### src/rtl/instr_loader.sv
// Program loader: assembles a little-endian byte stream into 32-bit words and writes them
// to instruction memory while holding the CPU. Optional checksum byte: INSTR_LOADER_CHECKSUM_EN.
module instr_loader #(
  parameter int ADDR_W = 7,
  parameter int DATA_W = 32
) (
  input  logic              clk,
  input  logic              rst,
  input  logic              load_start,
  input  logic [ADDR_W-1:0] load_base,
  input  logic [ADDR_W:0]   load_len,
  input  logic              in_valid,
  input  logic [7:0]        in_data,
  output logic              in_ready,
  output logic              mem_we,
  output logic [ADDR_W-1:0] mem_addr,
  output logic [DATA_W-1:0] mem_wdata,
  output logic              busy,
  output logic              done,
  output logic              cpu_hold,
  output logic              chk_err
);

  typedef enum logic [2:0] {
    S_IDLE  = 3'd0,
    S_RECV  = 3'd1,
    S_WRITE = 3'd2,
    S_CHECK = 3'd3,
    S_DONE  = 3'd4
  } state_e;

  localparam logic [ADDR_W:0] MAX_LEN = {1'b1, {ADDR_W{1'b0}}};

  state_e              state_q, state_d;
  logic [ADDR_W-1:0]   addr_q, addr_d;
  logic [ADDR_W:0]     cnt_q, cnt_d;
  logic [1:0]          byte_q, byte_d;
  logic [DATA_W-1:0]   word_q, word_d;
`ifdef INSTR_LOADER_CHECKSUM_EN
  logic [7:0]          csum_q, csum_d;
  logic                chk_err_q, chk_err_d;
`endif

  // NOTE: every next-state signal gets its hold value first so no path can infer a latch.
  always_comb begin
    state_d = state_q;
    addr_d  = addr_q;
    cnt_d   = cnt_q;
    byte_d  = byte_q;
    word_d  = word_q;
`ifdef INSTR_LOADER_CHECKSUM_EN
    csum_d    = csum_q;
    chk_err_d = chk_err_q;
`endif
    case (state_q)
      S_IDLE: begin
        if (load_start) begin
          addr_d  = load_base;
          cnt_d   = (load_len > MAX_LEN) ? MAX_LEN : load_len;
          byte_d  = 2'd0;
`ifdef INSTR_LOADER_CHECKSUM_EN
          csum_d    = 8'h00;
          chk_err_d = 1'b0;
`endif
          state_d = (load_len == '0) ? S_DONE : S_RECV;
        end
      end
      S_RECV: begin
        if (in_valid) begin
          word_d[8*int'(byte_q) +: 8] = in_data;
`ifdef INSTR_LOADER_CHECKSUM_EN
          csum_d = csum_q ^ in_data;
`endif
          byte_d = byte_q + 2'd1;
          if (byte_q == 2'd3) state_d = S_WRITE;
        end
      end
      S_WRITE: begin
        addr_d = addr_q + 1'b1;  // wraps naturally at 2^ADDR_W
        cnt_d  = cnt_q - 1'b1;
        if (cnt_q == {{ADDR_W{1'b0}}, 1'b1}) begin
`ifdef INSTR_LOADER_CHECKSUM_EN
          state_d = S_CHECK;
`else
          state_d = S_DONE;
`endif
        end else begin
          state_d = S_RECV;
        end
      end
`ifdef INSTR_LOADER_CHECKSUM_EN
      S_CHECK: begin
        if (in_valid) begin
          chk_err_d = (in_data != csum_q);
          state_d   = S_DONE;
        end
      end
`endif
      S_DONE:  state_d = S_IDLE;
      default: state_d = S_IDLE;
    endcase
  end

  // NOTE: sequential state uses non-blocking assignments so all registers update together.
  always_ff @(posedge clk or posedge rst) begin
    if (rst) begin
      state_q <= S_IDLE;
      addr_q  <= '0;
      cnt_q   <= '0;
      byte_q  <= '0;
      word_q  <= '0;
`ifdef INSTR_LOADER_CHECKSUM_EN
      csum_q    <= '0;
      chk_err_q <= 1'b0;
`endif
    end else begin
      state_q <= state_d;
      addr_q  <= addr_d;
      cnt_q   <= cnt_d;
      byte_q  <= byte_d;
      word_q  <= word_d;
`ifdef INSTR_LOADER_CHECKSUM_EN
      csum_q    <= csum_d;
      chk_err_q <= chk_err_d;
`endif
    end
  end

  // Outputs decode registered state only, so in_ready never depends on in_valid.
`ifdef INSTR_LOADER_CHECKSUM_EN
  assign in_ready = (state_q == S_RECV) || (state_q == S_CHECK);
  assign chk_err  = chk_err_q;
`else
  assign in_ready = (state_q == S_RECV);
  assign chk_err  = 1'b0;
`endif
  assign mem_we    = (state_q == S_WRITE);
  assign mem_addr  = addr_q;
  assign mem_wdata = word_q;
  assign busy      = (state_q != S_IDLE);
  assign cpu_hold  = (state_q != S_IDLE);
  assign done      = (state_q == S_DONE);

endmodule

### config.mk
export PLATFORM = asap7
export DESIGN_NAME = instr_loader
export DESIGN_NICKNAME = d
export VERILOG_FILES = /design/src/rtl/instr_loader.sv
export SDC_FILE = /design/constraint.sdc
export NUM_CORES = 1
export LEC_CHECK = 0
export BUFFER_PORTS_ARGS = -buffer_cell BUFx2_ASAP7_75t_R
export CORE_MARGIN = 1
export CORE_UTILIZATION = 55
export CORNER = BC
export CTS_CLUSTER_SIZE = 25
export DETAILED_ROUTE_END_ITERATION = 6
export PLACE_DENSITY = 0.82
export SLEW_MARGIN = 10
export SYNTH_ARGS = -nofsm -noshare
export SYNTH_HDL_FRONTEND = slang
export SYNTH_SLANG_ARGS = --single-unit
### constraint.sdc
# times in ps, capacitances in fF
create_clock -name clk -period 270 [get_ports clk]
set_input_delay 54 -clock clk [delete_from_list [all_inputs] [get_ports clk]]
set_output_delay 54 -clock clk [all_outputs]
set_load 1 [all_outputs]
After elaboration in Yosys (flattened, before gate mapping):

Cells that the tools add are included.

* bitwise logic cells: 0
* $mul: 0
* shifts and indexed selects: 2
* magnitude comparators: 1
* add/sub/neg operators: 4
* div/mod/pow operators: 0
* reductions and logical operators: 9
* muxes and demuxes: 15
* eq/ne operators: 8

Operators with widths (count)
* $neg A5 Y33: 1
* $shift A8 B33 Y32 const A: 1
* $shiftx A8 B33 Y32: 1
* $bwmux W32: 1
* $mux W8: 2
* $pmux W8 S2: 1
* $mux W3: 5
* $pmux W7 S2: 1
* $pmux W3 S3: 1
* $eq A8 B1 Y1 const B: 1
* $gt A8 B8 Y1 const B: 1
* $logic_not A8 Y1: 1
* $sub A8 B1 Y8 const B: 1
* $add A7 B1 Y7 const B: 1
* $mux W7: 1
* $reduce_and A3 Y1: 2
* $mux W2: 2
* $ne A2 B2 Y1 const B: 2
* $pmux W2 S2: 1
* $reduce_and A2 Y1: 2
* $reduce_bool A2 Y1: 2
* $eq A3 B1 Y1 const B: 1
* $eq A3 B2 Y1 const B: 1
* $eq A3 B3 Y1 const B: 1
* other kinds (5): 5

* output and inout bits: 45
* flip-flop bits (word level): 52
* memory bits (writable): 0
* latch bits: 0
* bits of input ports: 27
* memory bits (read-only): 0
* memories kept: 0

Depth between registers and ports, before layout:

Gate-level depths: netlist of the first run.

* depth in word-level cells: 4
* mapped depth: 6

Least setup slack after synthesis of the first run:

OpenSTA, ideal clock, no wires.

* kind: register to output
* start point: reg state_q[2]
* end point: out mem_we
* path slack: 94.5 ps
* required time: 216.0 ps
* arrival time: 121.5 ps
* path buffers: 1
* stages on the path, launching flop included: 5
* cell sequence: DFFASRHQNx1 -> NAND2x2 -> OR2x2 -> INVx2 -> BUFx6f

* longest elaborated chain between the ends: 1

RTL lines
* start, declared: line 34 `state_e state_q, state_d;`
* start signal, assigned: line 117 `state_q <= state_d;`
* $eq A3 B2 Y1: line 137 `assign mem_we = (state_q == S_WRITE);`
* end, declared: line 15 `output logic mem_we,`

Every way passes these cells.

Worst setup path in the final report of the first run:

Same ends and word-level chain as after synthesis.

==> metrics.txt, run 1 <==
final count of hold timing violations=0; I/O Pins=approximately 70; gp weighted congestion=about 0.6; vias in the first global route=around 2,900; initial core utilization=between 50% and 60%; Core ar.=70.96 um^2; CTS max path bufs=2; max_cap viols=0; WS Path Type=reg -> out; M4 WL=a little over 90 um; Worst Skew=roughly 4.8 ps; share of the synthesized area in the top cell type=49.51%; most common cell after layout, fill and taps aside=BUFx2; crit path to=mem_we; FF-to-FF path depth=5; clk sink count=52; Post-DP HPWL=just under 600 um; Pwr Density=around 30,000 nW/um^2; final setup fails=0; M3 WL post-DR=between 300 and 400 um; CTS root buf=BUFx2; TritonRoute pass-1 iters=2; critical path depth=4; Post-CTS Hold Buffers=0; post_cts resized=0; R2R Path End=mem_wdata[11]$_DFFE_PP0P_; internal power component=about 0.00089 W; share of layout cells above drive strength 1=approximately a third; Final Power=0.001427 W; Synth Flop Type=DFFASRHQNx1; synthesized instance count=approximately 280; asr flop ratio synth=100.0%; Comb pwr share=48.4%; Antenna Nets Post-Route=0; setup TNS=0 ps; Crit. Startpoint=state_q[2]$_DFFE_PP0P_; clk slew on worst S/H paths=35 ps; Top Family by Delay on Critical Path=flip-flops; reg-to-reg startpoint=state_q[2]$_DFFE_PP0P_; RSZ-0062 raised after global routing=no; post-synth cell types=35; period utilisation layout=93.85%; switching pwr=roughly 0.00054 W; Syn Area/Cell=roughly 0.14 um^2; Placed Instances=~460; first-pass GRT wire length=roughly 1.3 mm; Die Ht=roughly 11 um; Die W=approximately 11 um; crit-path cells=NAND2x2 -> OR2x2 -> INVx2 -> BUFx2; Worst slew margin=roughly three fifths; Initial DRC Count=96; commonest non-fill, non-tap cells in the layout=76 x BUFx2, 56 x INVx1, 52 x DFFASRHQNx1, 52 x TIEHIx1; M2 wire length=between 200 and 300 um; CTS buffer count=5; area growth from synthesis to layout=22.12%; die area=110.4 um^2; worst skew pair latency=roughly 44 ps; Arrival @ worst endpoint=~200 ps; slowest cell delay on critical path=between 50 and 60 ps; Sw Ratio=a little under two fifths; Routed wire per std cell=1.690 um; sequential share of the synthesized area=between 40 and 50%; Post-Layout Cell Count=between 400 and 500; port bufs=70; CP Capture Type=primary output; drt total wl=784 um; sequential power share=42.2%; pin count of the biggest net entering global routing=35; max frequency=around 3900 MHz; FF-to-FF setup slack=62 ps; Clock Power Share=under 10%; final layout net count=between 400 and 500; Synth area leader=DFFASRHQNx1; leakage=22.42 nW; Synth Register Bits=52; vias per cell=about 6.4; fin crit period=253.4 ps; total grt overflow=0; Buf+Inv Stages, Crit Path=2; worst hold start=load_base[1]; Remaining DRCs=0; status=complete, no violations; Post-Synthesis Cell Area=39.82 um^2; Startpoint Class=flop; worst path required time=around 220 ps; max-slew violations=0; # rows=31; Worst Hold Class=in -> reg; Area after DPL=~48 um^2; Worst Hold Path Cells=3; CTS tree=done; H-tree Lvls=2; critical path peak fanout=15; slowest CP cell=DFFASRHQNx1; Worst Max-Slew Pin Slew=~120 ps; # diodes=0; Via Count=just under 3,000; main area contributors after synthesis=DFFASRHQNx1 50%, OA21x2 6.4%, INVx1 6.2%, NAND2x1 5.5%, AO21x1 5.3%; GRT Total Usage=approximately 8.9%; Max rail drop VDD=5639 uV; Ys Warns=1; final instance area=roughly 49 um^2
## cell type report
class,instances,area [um^2]
fillers,380,22.34
clock inverters,2,0.1895
clock buffers,6,0.4374
multi-input cells,157,16.07
tie cells,53,2.318
well taps,62,1.808
flip-flops and latches,52,19.71
inverters,58,2.581
repair buffers,74,5.511
## layer usage
metal / vias to the layer above / GRT usage [%] / share of wire (%)
M3: 240 / 17.80 / 49
M5: 0 / 3.480 / 5.6
M6: 0 / 0 / 0
M1: 1109 / - / -
M2: 1559 / 19.15 / 33
M4: 51 / 3.086 / 12
M7: - / 0 / 0
## synthesized netlist by cell type (2+ instances only)
master,number
INVx1,56
DFFASRHQNx1,52
NAND2x1,25
OA21x2,25
AO21x1,24
AND2x2,14
NOR2x1,11
OR4x1,8
AND3x1,6
BUFx2,6
AO32x1,5
AOI21x1,5
AOI22x1,5
BUFx3,4
BUFx6f,4
OA22x2,4
AO221x1,3
OAI22x1,3
AND4x1,2
AND5x1,2
AO21x2,2
AO22x1,2
OR2x2,2
OR3x1,2
## through the flow
stage               util (%)  worst slack, ps  hold WS, ps
floorplan                  -            94.50        36.38
global placement       67.52            57.78        37.22
detailed placement     67.52            56.08        39.50
CTS                    68.40            3.842        21.31
global route           68.52            9.291        19.62
finish                 68.52            16.59        21.86
## worst register-to-register path, stage delays in order, from the launching register on
cell,delay [ps]
DFFASRHQNx1,54
BUFx3,21
NAND3x1,10
OR4x1,67
NAND2x1,25
OA21x2,19
## flip-flops by register name, indices dropped and copies added (netlist names)
| name | count |
|---|---|
| mem_wdata | 32 |
| state_q | 3 |
| mem_addr | 7 |
| cnt_q | 8 |
| byte_q | 2 |
## how the worst min path moves through the flow
stage          slack (ps)                 endpoint
3_5_place_dp           40     cnt_q[7]$_DFFE_PP0P_
2_1_floorplan          36     cnt_q[7]$_DFFE_PP0P_
5_1_grt                20  mem_addr[1]$_DFFE_PP0P_
3_3_place_gp           37     cnt_q[7]$_DFFE_PP0P_
6_report               22  mem_addr[1]$_DFFE_PP0P_
4_1_cts                21  mem_addr[1]$_DFFE_PP0P_
## power by group through the flow
stage | Combinational [W] | Sequential [W] | Clock [W]
2_1_floorplan | 0.000531 | 0.000596 | 0
3_3_place_gp | 0.000683 | 0.000606 | 0
3_5_place_dp | 0.000692 | 0.000609 | 0
4_1_cts | 0.000694 | 0.000601 | 0.000134
5_1_grt | 0.000726 | 0.000610 | 0.000142
6_report | 0.000691 | 0.000602 | 0.000134
## cell families (layout without fill, tap and decap cells)
family                 after synthesis  count (layout)  share of synthesized area (%)
other                                2              53                         0.2197
flip-flops                          52              52                          49.51
AND/OR/NAND/NOR                     77              77                          18.49
AO/OA/AOI/OAI                       80              80                          21.86
buffers and inverters               72             140                          9.923
## timing repair
action | 4_1_cts | 5_1_grt
setup endpoints to repair | 0 | 1
setup buffers | 0 | 1
endpoints found under the hold margin | 0 | 0
Note: power is estimated with default switching activity, not from simulation.
==> inputs of run 2 (changes only) <==
--- a/config.mk
+++ b/config.mk
@@ -6,12 +6,14 @@
 export NUM_CORES = 1
 export LEC_CHECK = 0
 export BUFFER_PORTS_ARGS = -buffer_cell BUFx2_ASAP7_75t_R
+export CORE_ASPECT_RATIO = 0.6
 export CORE_MARGIN = 1
-export CORE_UTILIZATION = 55
+export CORE_UTILIZATION = 49
 export CORNER = BC
 export CTS_CLUSTER_SIZE = 25
 export DETAILED_ROUTE_END_ITERATION = 6
-export PLACE_DENSITY = 0.82
+export MAX_ROUTING_LAYER = M5
+export PLACE_DENSITY = 0.77
 export SLEW_MARGIN = 10
 export SYNTH_ARGS = -nofsm -noshare
 export SYNTH_HDL_FRONTEND = slang
==> constraint.sdc (replaced) <==
# times in ps, capacitances in fF
create_clock -name clk -period 220 [get_ports clk]
set_input_delay 44 -clock clk [delete_from_list [all_inputs] [get_ports clk]]
set_output_delay 44 -clock clk [all_outputs]
set_load 1 [all_outputs]
==> metrics.txt, run 2 (synthesis results as in run 1) <==
vias per cell=approximately 6.6; M3 WL post-DR=about 340 um; max_cap viols=0; initial core utilization=50.81%; crit-path cells=NAND2x2 -> OR2x2 -> INVx3 -> BUFx2; port bufs=70; most common cell after layout, fill and taps aside=BUFx2; # fillers=roughly 430; CP Capture Type=primary output; Initial DRC Count=a little over 80; Core ar.=just under 80 um^2; period utilisation layout=about 97%; slowest cell delay on critical path=54 ps; setup TNS=0 ps; H-tree Lvls=2; max FFs per register=32; WS Path Type=reg -> out; top sig layer=M5; Area after DPL=47.76 um^2; CTS max path bufs=2; drt total wl=about 810 um; critical path peak fanout=11; TritonRoute pass-1 iters=4; Worst Hold Class=in -> reg; final count of hold timing violations=0; die area=about 120 um^2; Pwr Density=roughly 37,000 nW/um^2; vias in the first global route=approximately 2,700; Post-DP HPWL=between 500 and 600 um; pin count of the biggest net entering global routing=53; CTS tree=done; area growth from synthesis to layout=23.36%; GRT Total Usage=10.99%; commonest non-fill, non-tap cells in the layout=71 x BUFx2, 56 x INVx1, 52 x DFFASRHQNx1, 52 x TIEHIx1; RSZ-0062 raised after global routing=no; # diodes=0; # rows=25; status=complete, no violations; Routed wire per std cell=roughly 1.8 um; final setup fails=0; fin crit period=about 210 ps; clk slew on worst S/H paths=between 20 and 25 ps; gp weighted congestion=around 0.59; total grt overflow=0; worst path required time=176 ps; Via Count=between 3,000 and 4,000; share of layout cells above drive strength 1=34.72%; Max rail drop VDD=7407 uV; M2 wire length=approximately 340 um; Remaining DRCs=0; leakage=23.59 nW; final layout net count=436; CTS root buf=BUFx4; M4 WL=just under 80 um; Arrival @ worst endpoint=170 ps; Die Ht=8.982 um; Worst Max-Slew Pin Slew=approximately 140 ps; Final Power=around 0.0018 W; clk sink count=52; slowest CP cell=DFFASRHQNx1; Startpoint Class=flop; first-pass GRT wire length=~1.3 mm; Worst slew margin=between 50% and 60%; final instance area=49.12 um^2; max frequency=roughly 4700 MHz; I/O Pins=slightly above 70; Worst Skew=between 2 and 2.5 ps; max-slew violations=0; Antenna Nets Post-Route=0; worst skew pair latency=approximately 43 ps; CTS buffer count=5; Die W=around 14 um
run 2: cell count changes in the layout (fill, tap and decap cells not counted):
| cell | change |
|---|---|
| INVx3 | +1 |
| INVx5 | -1 |
| BUFx4 | +5 |
| BUFx3 | +9 |
| BUFx12 | +1 |
| INVx2 | -1 |
| INVx4 | -1 |
| BUFx6f | -1 |
| BUFx2 | -5 |
run 2: critical path, delay by kind of cell (launching register included):
family	cells	cell delay [ps]
AND/OR/NAND/NOR	2	40
buffers and inverters	2	30
flip-flops	1	54
run 2: final timing paths:
path | from | end | slack [ps] | depth (start not counted)
max | state_q[0]$_DFFE_PP0P_ | mem_we | 6 | 4
min | load_base[1] | mem_addr[1]$_DFFE_PP0P_ | 14 | 3
max reg2reg | state_q[2]$_DFFE_PP0P_ | mem_wdata[24]$_DFFE_PP0P_ | 20 | 6
min reg2reg | cnt_q[7]$_DFFE_PP0P_ | cnt_q[7]$_DFFE_PP0P_ | 40 | 1
max in group asynchronous | rst | mem_wdata[10]$_DFFE_PP0P_ | 153 | 3
min in group asynchronous | rst | mem_wdata[14]$_DFFE_PP0P_ | 29 | 3
run 2: timing repair:
item                       4_1_cts  5_1_grt
hold buffers                     0        0
pin swaps                        0        1
setup buffers                    6        0
setup endpoints to repair        1        1
gates resized for setup          0        1
run 2: cell type report:
cell class / instances / area [um^2] / share of cell area, %
Inverter: 58 / 2.595 / 5.283
Multi-Input combinational cell: 157 / 16.07 / 32.71
Tie cell: 53 / 2.318 / 4.720
Sequential cell: 52 / 19.71 / 40.13
Timing Repair Buffer: 82 / 6.153 / 12.53
Clock buffer: 7 / 0.8165 / 1.662
Tap cell: 50 / 1.458 / 2.968
run 2: per-layer routing:
metal  vias up  GRT usage (%)
M1        1124              -
M2        1662          21.29
M3         204          14.21
M4          55          2.564
M5           0          3.761
M6           0              -
M7           -              -
run 2: through the flow:
| step | hold WS [ps] | std cells | util, % | setup slack, ps |
|---|---|---|---|---|
| 6_report | 13.63 | 459 | 62.68 | 6.073 |
| 3_3_place_gp | 41.18 | 446 | 60.95 | 34.54 |
| 4_1_cts | 12.58 | 459 | 62.66 | 3.476 |
| 2_1_floorplan | 36.38 | 334 | - | 45.55 |
| 5_1_grt | 11.93 | 459 | 62.68 | 0.8590 |
| 3_5_place_dp | 40.13 | 446 | 60.95 | 33.65 |
run 2: power breakdown:
part	switching, W	total, W	internal [W]	leakage (nW)
clock network	0.000110	0.000201	0.0000914	0.652
logic	0.000394	0.000865	0.000471	16.8
registers	0.000150	0.000740	0.000590	6.12
total	0.000653	0.00181	0.00115	23.6
==> inputs of run 3 (changes only) <==
--- a/config.mk
+++ b/config.mk
@@ -8,12 +8,13 @@
 export BUFFER_PORTS_ARGS = -buffer_cell BUFx2_ASAP7_75t_R
 export CORE_ASPECT_RATIO = 0.6
 export CORE_MARGIN = 1
-export CORE_UTILIZATION = 49
+export CORE_UTILIZATION = 51
 export CORNER = BC
+export CTS_BUF_LIST = BUFx8_ASAP7_75t_R
 export CTS_CLUSTER_SIZE = 25
 export DETAILED_ROUTE_END_ITERATION = 6
 export MAX_ROUTING_LAYER = M5
-export PLACE_DENSITY = 0.77
+export PLACE_DENSITY = 0.8
 export SLEW_MARGIN = 10
 export SYNTH_ARGS = -nofsm -noshare
 export SYNTH_HDL_FRONTEND = slang
==> metrics.txt, run 3 (synthesis results as in run 1) <==
status=complete, no violations; FF-to-FF path depth=6; CP Capture Type=primary output; commonest non-fill, non-tap cells in the layout=70 x BUFx2, 57 x INVx1, 52 x DFFASRHQNx1, 52 x TIEHIx1; CTS root buf=BUFx8; Initial DRC Count=a little over 70; setup TNS=0 ps; CTS buffer count=5; Placed Instances=446; post-layout util=63.90%; Pwr Density=around 37,000 nW/um^2; Post-DP HPWL=about 600 um; Arrival @ worst endpoint=about 170 ps; vias per cell=~6.7; initial core utilization=between 50% and 60%; Worst Max-Slew Pin Slew=143.6 ps; M2 wire length=about 320 um; M3 WL post-DR=around 360 um; # rows=25; Crit. Startpoint=state_q[1]$_DFFE_PP0P_; drt total wl=approximately 800 um; fin crit period=~210 ps; Via Count=a little over 3,000; Worst Skew=approximately 2.5 ps; Post-Layout Cell Count=roughly 460; final setup fails=0; max-slew violations=0; slowest CP cell=DFFASRHQNx1; pin count of the biggest net entering global routing=53; final count of hold timing violations=0; CTS max path bufs=2; share of layout cells above drive strength 1=between 30% and 40%; Die W=13.41 um; R2R Path End=mem_wdata[31]$_DFFE_PP0P_; port bufs=70; Die Ht=a little under 9 um; M4 WL=about 82 um; gp weighted congestion=roughly 0.61; die area=between 100 and 150 um^2; worst skew pair latency=between 30 and 40 ps; CTS tree=done; Post-CTS Hold Buffers=0; final layout net count=about 430; Routed wire per std cell=1.776 um; post_cts resized=0; Remaining DRCs=0; RSZ-0062 raised after global routing=no; clk sink count=52; Antenna Nets Post-Route=0; first-pass GRT wire length=1.300 mm; clk slew on worst S/H paths=between 10 and 15 ps; worst path required time=176 ps; WS Path Type=reg -> out; TritonRoute pass-1 iters=4; reg-to-reg startpoint=state_q[2]$_DFFE_PP0P_; Core ar.=76.55 um^2; area growth from synthesis to layout=22.85%; max frequency=roughly 4700 MHz; I/O Pins=72; max_cap viols=0; most common cell after layout, fill and taps aside=BUFx2; post-CTS setup buffers=2; total grt overflow=0; crit-path cells=OR2x2 -> INVx2 -> BUFx2; critical path peak fanout=11; Worst Hold Class=in -> reg; H-tree Lvls=2; GRT Total Usage=between 10% and 20%; leakage=23.33 nW; # diodes=0; period utilisation layout=just under 100%; Worst Hold Path Cells=3; slowest cell delay on critical path=68 ps; Max rail drop VDD=~7700 uV; Startpoint Class=flop; # fillers=415; FF-to-FF setup slack=~24 ps; Worst slew margin=between 50% and 60%; crit path to=mem_we; max FFs per register=32; vias in the first global route=between 2,000 and 3,000
[run 3: cell count changes in the layout (fill, tap and decap cells not counted), sizes merged]
| cell | before | now |
|---|---|---|
| INV | 58 | 60 |
| BUF | 89 | 83 |
[run 3: worst min path at each step]
stage | startpoint | slack, ps | end
2_1_floorplan | cnt_q[7]$_DFFE_PP0P_ | 36 | cnt_q[7]$_DFFE_PP0P_
3_3_place_gp | cnt_q[7]$_DFFE_PP0P_ | 41 | cnt_q[7]$_DFFE_PP0P_
3_5_place_dp | cnt_q[7]$_DFFE_PP0P_ | 39 | cnt_q[7]$_DFFE_PP0P_
4_1_cts | load_len[2] | 21 | cnt_q[2]$_DFFE_PP0P_
5_1_grt | load_base[1] | 21 | mem_addr[1]$_DFFE_PP0P_
6_report | load_base[1] | 22 | mem_addr[1]$_DFFE_PP0P_
[run 3: stage by stage]
step	hold WS [ps]	total power, W	setup WS, ps	cell area, um^2
after floorplan	36.38	0.001383	45.55	42.05
after detailed placement	39.29	0.001599	32.48	47.76
after CTS	21.39	0.001817	7.462	48.92
after global placement	40.75	0.001588	36.31	47.76
final	22.17	0.001812	6.809	48.92
after global routing	21.13	0.001876	2.905	48.92
[run 3: area by class of cell]
class | instances | area [um^2] | share of cell area [%]
timing repair buffer | 78 | 5.803 | 11.86
inverter | 58 | 2.581 | 5.276
tap | 50 | 1.458 | 2.981
tie | 53 | 2.318 | 4.739
clock inverter | 2 | 0.1021 | 0.2086
clock buffer | 5 | 0.8748 | 1.788
sequential | 52 | 19.71 | 40.30
multi-input combinational | 157 | 16.07 | 32.85
[run 3: metal layers]
| layer | global-route usage [%] | share of wire (%) | vias to the layer above |
|---|---|---|---|
| M7 | - | 0 | - |
| M6 | - | 0 | 0 |
| M5 | 3.143 | 6.1 | 0 |
| M4 | 3.109 | 10 | 67 |
| M3 | 15.10 | 44 | 237 |
| M2 | 20.37 | 39 | 1633 |
| M1 | - | - | 1116 |
[run 3: critical path: cells and delay by family, from the launching register on]
| kind | cells | cell delay, ps |
|---|---|---|
| buffers and inverters | 2 | 36 |
| DFF | 1 | 68 |
| and+or+nand+nor | 1 | 27 |
[run 3: power breakdown]
group,internal (W),leakage (nW),switching [W]
Clock,0.000106,0.810,0.000112
Combinational,0.000459,16.4,0.000392
Sequential,0.000593,6.12,0.000149
Total,0.00116,23.3,0.000654
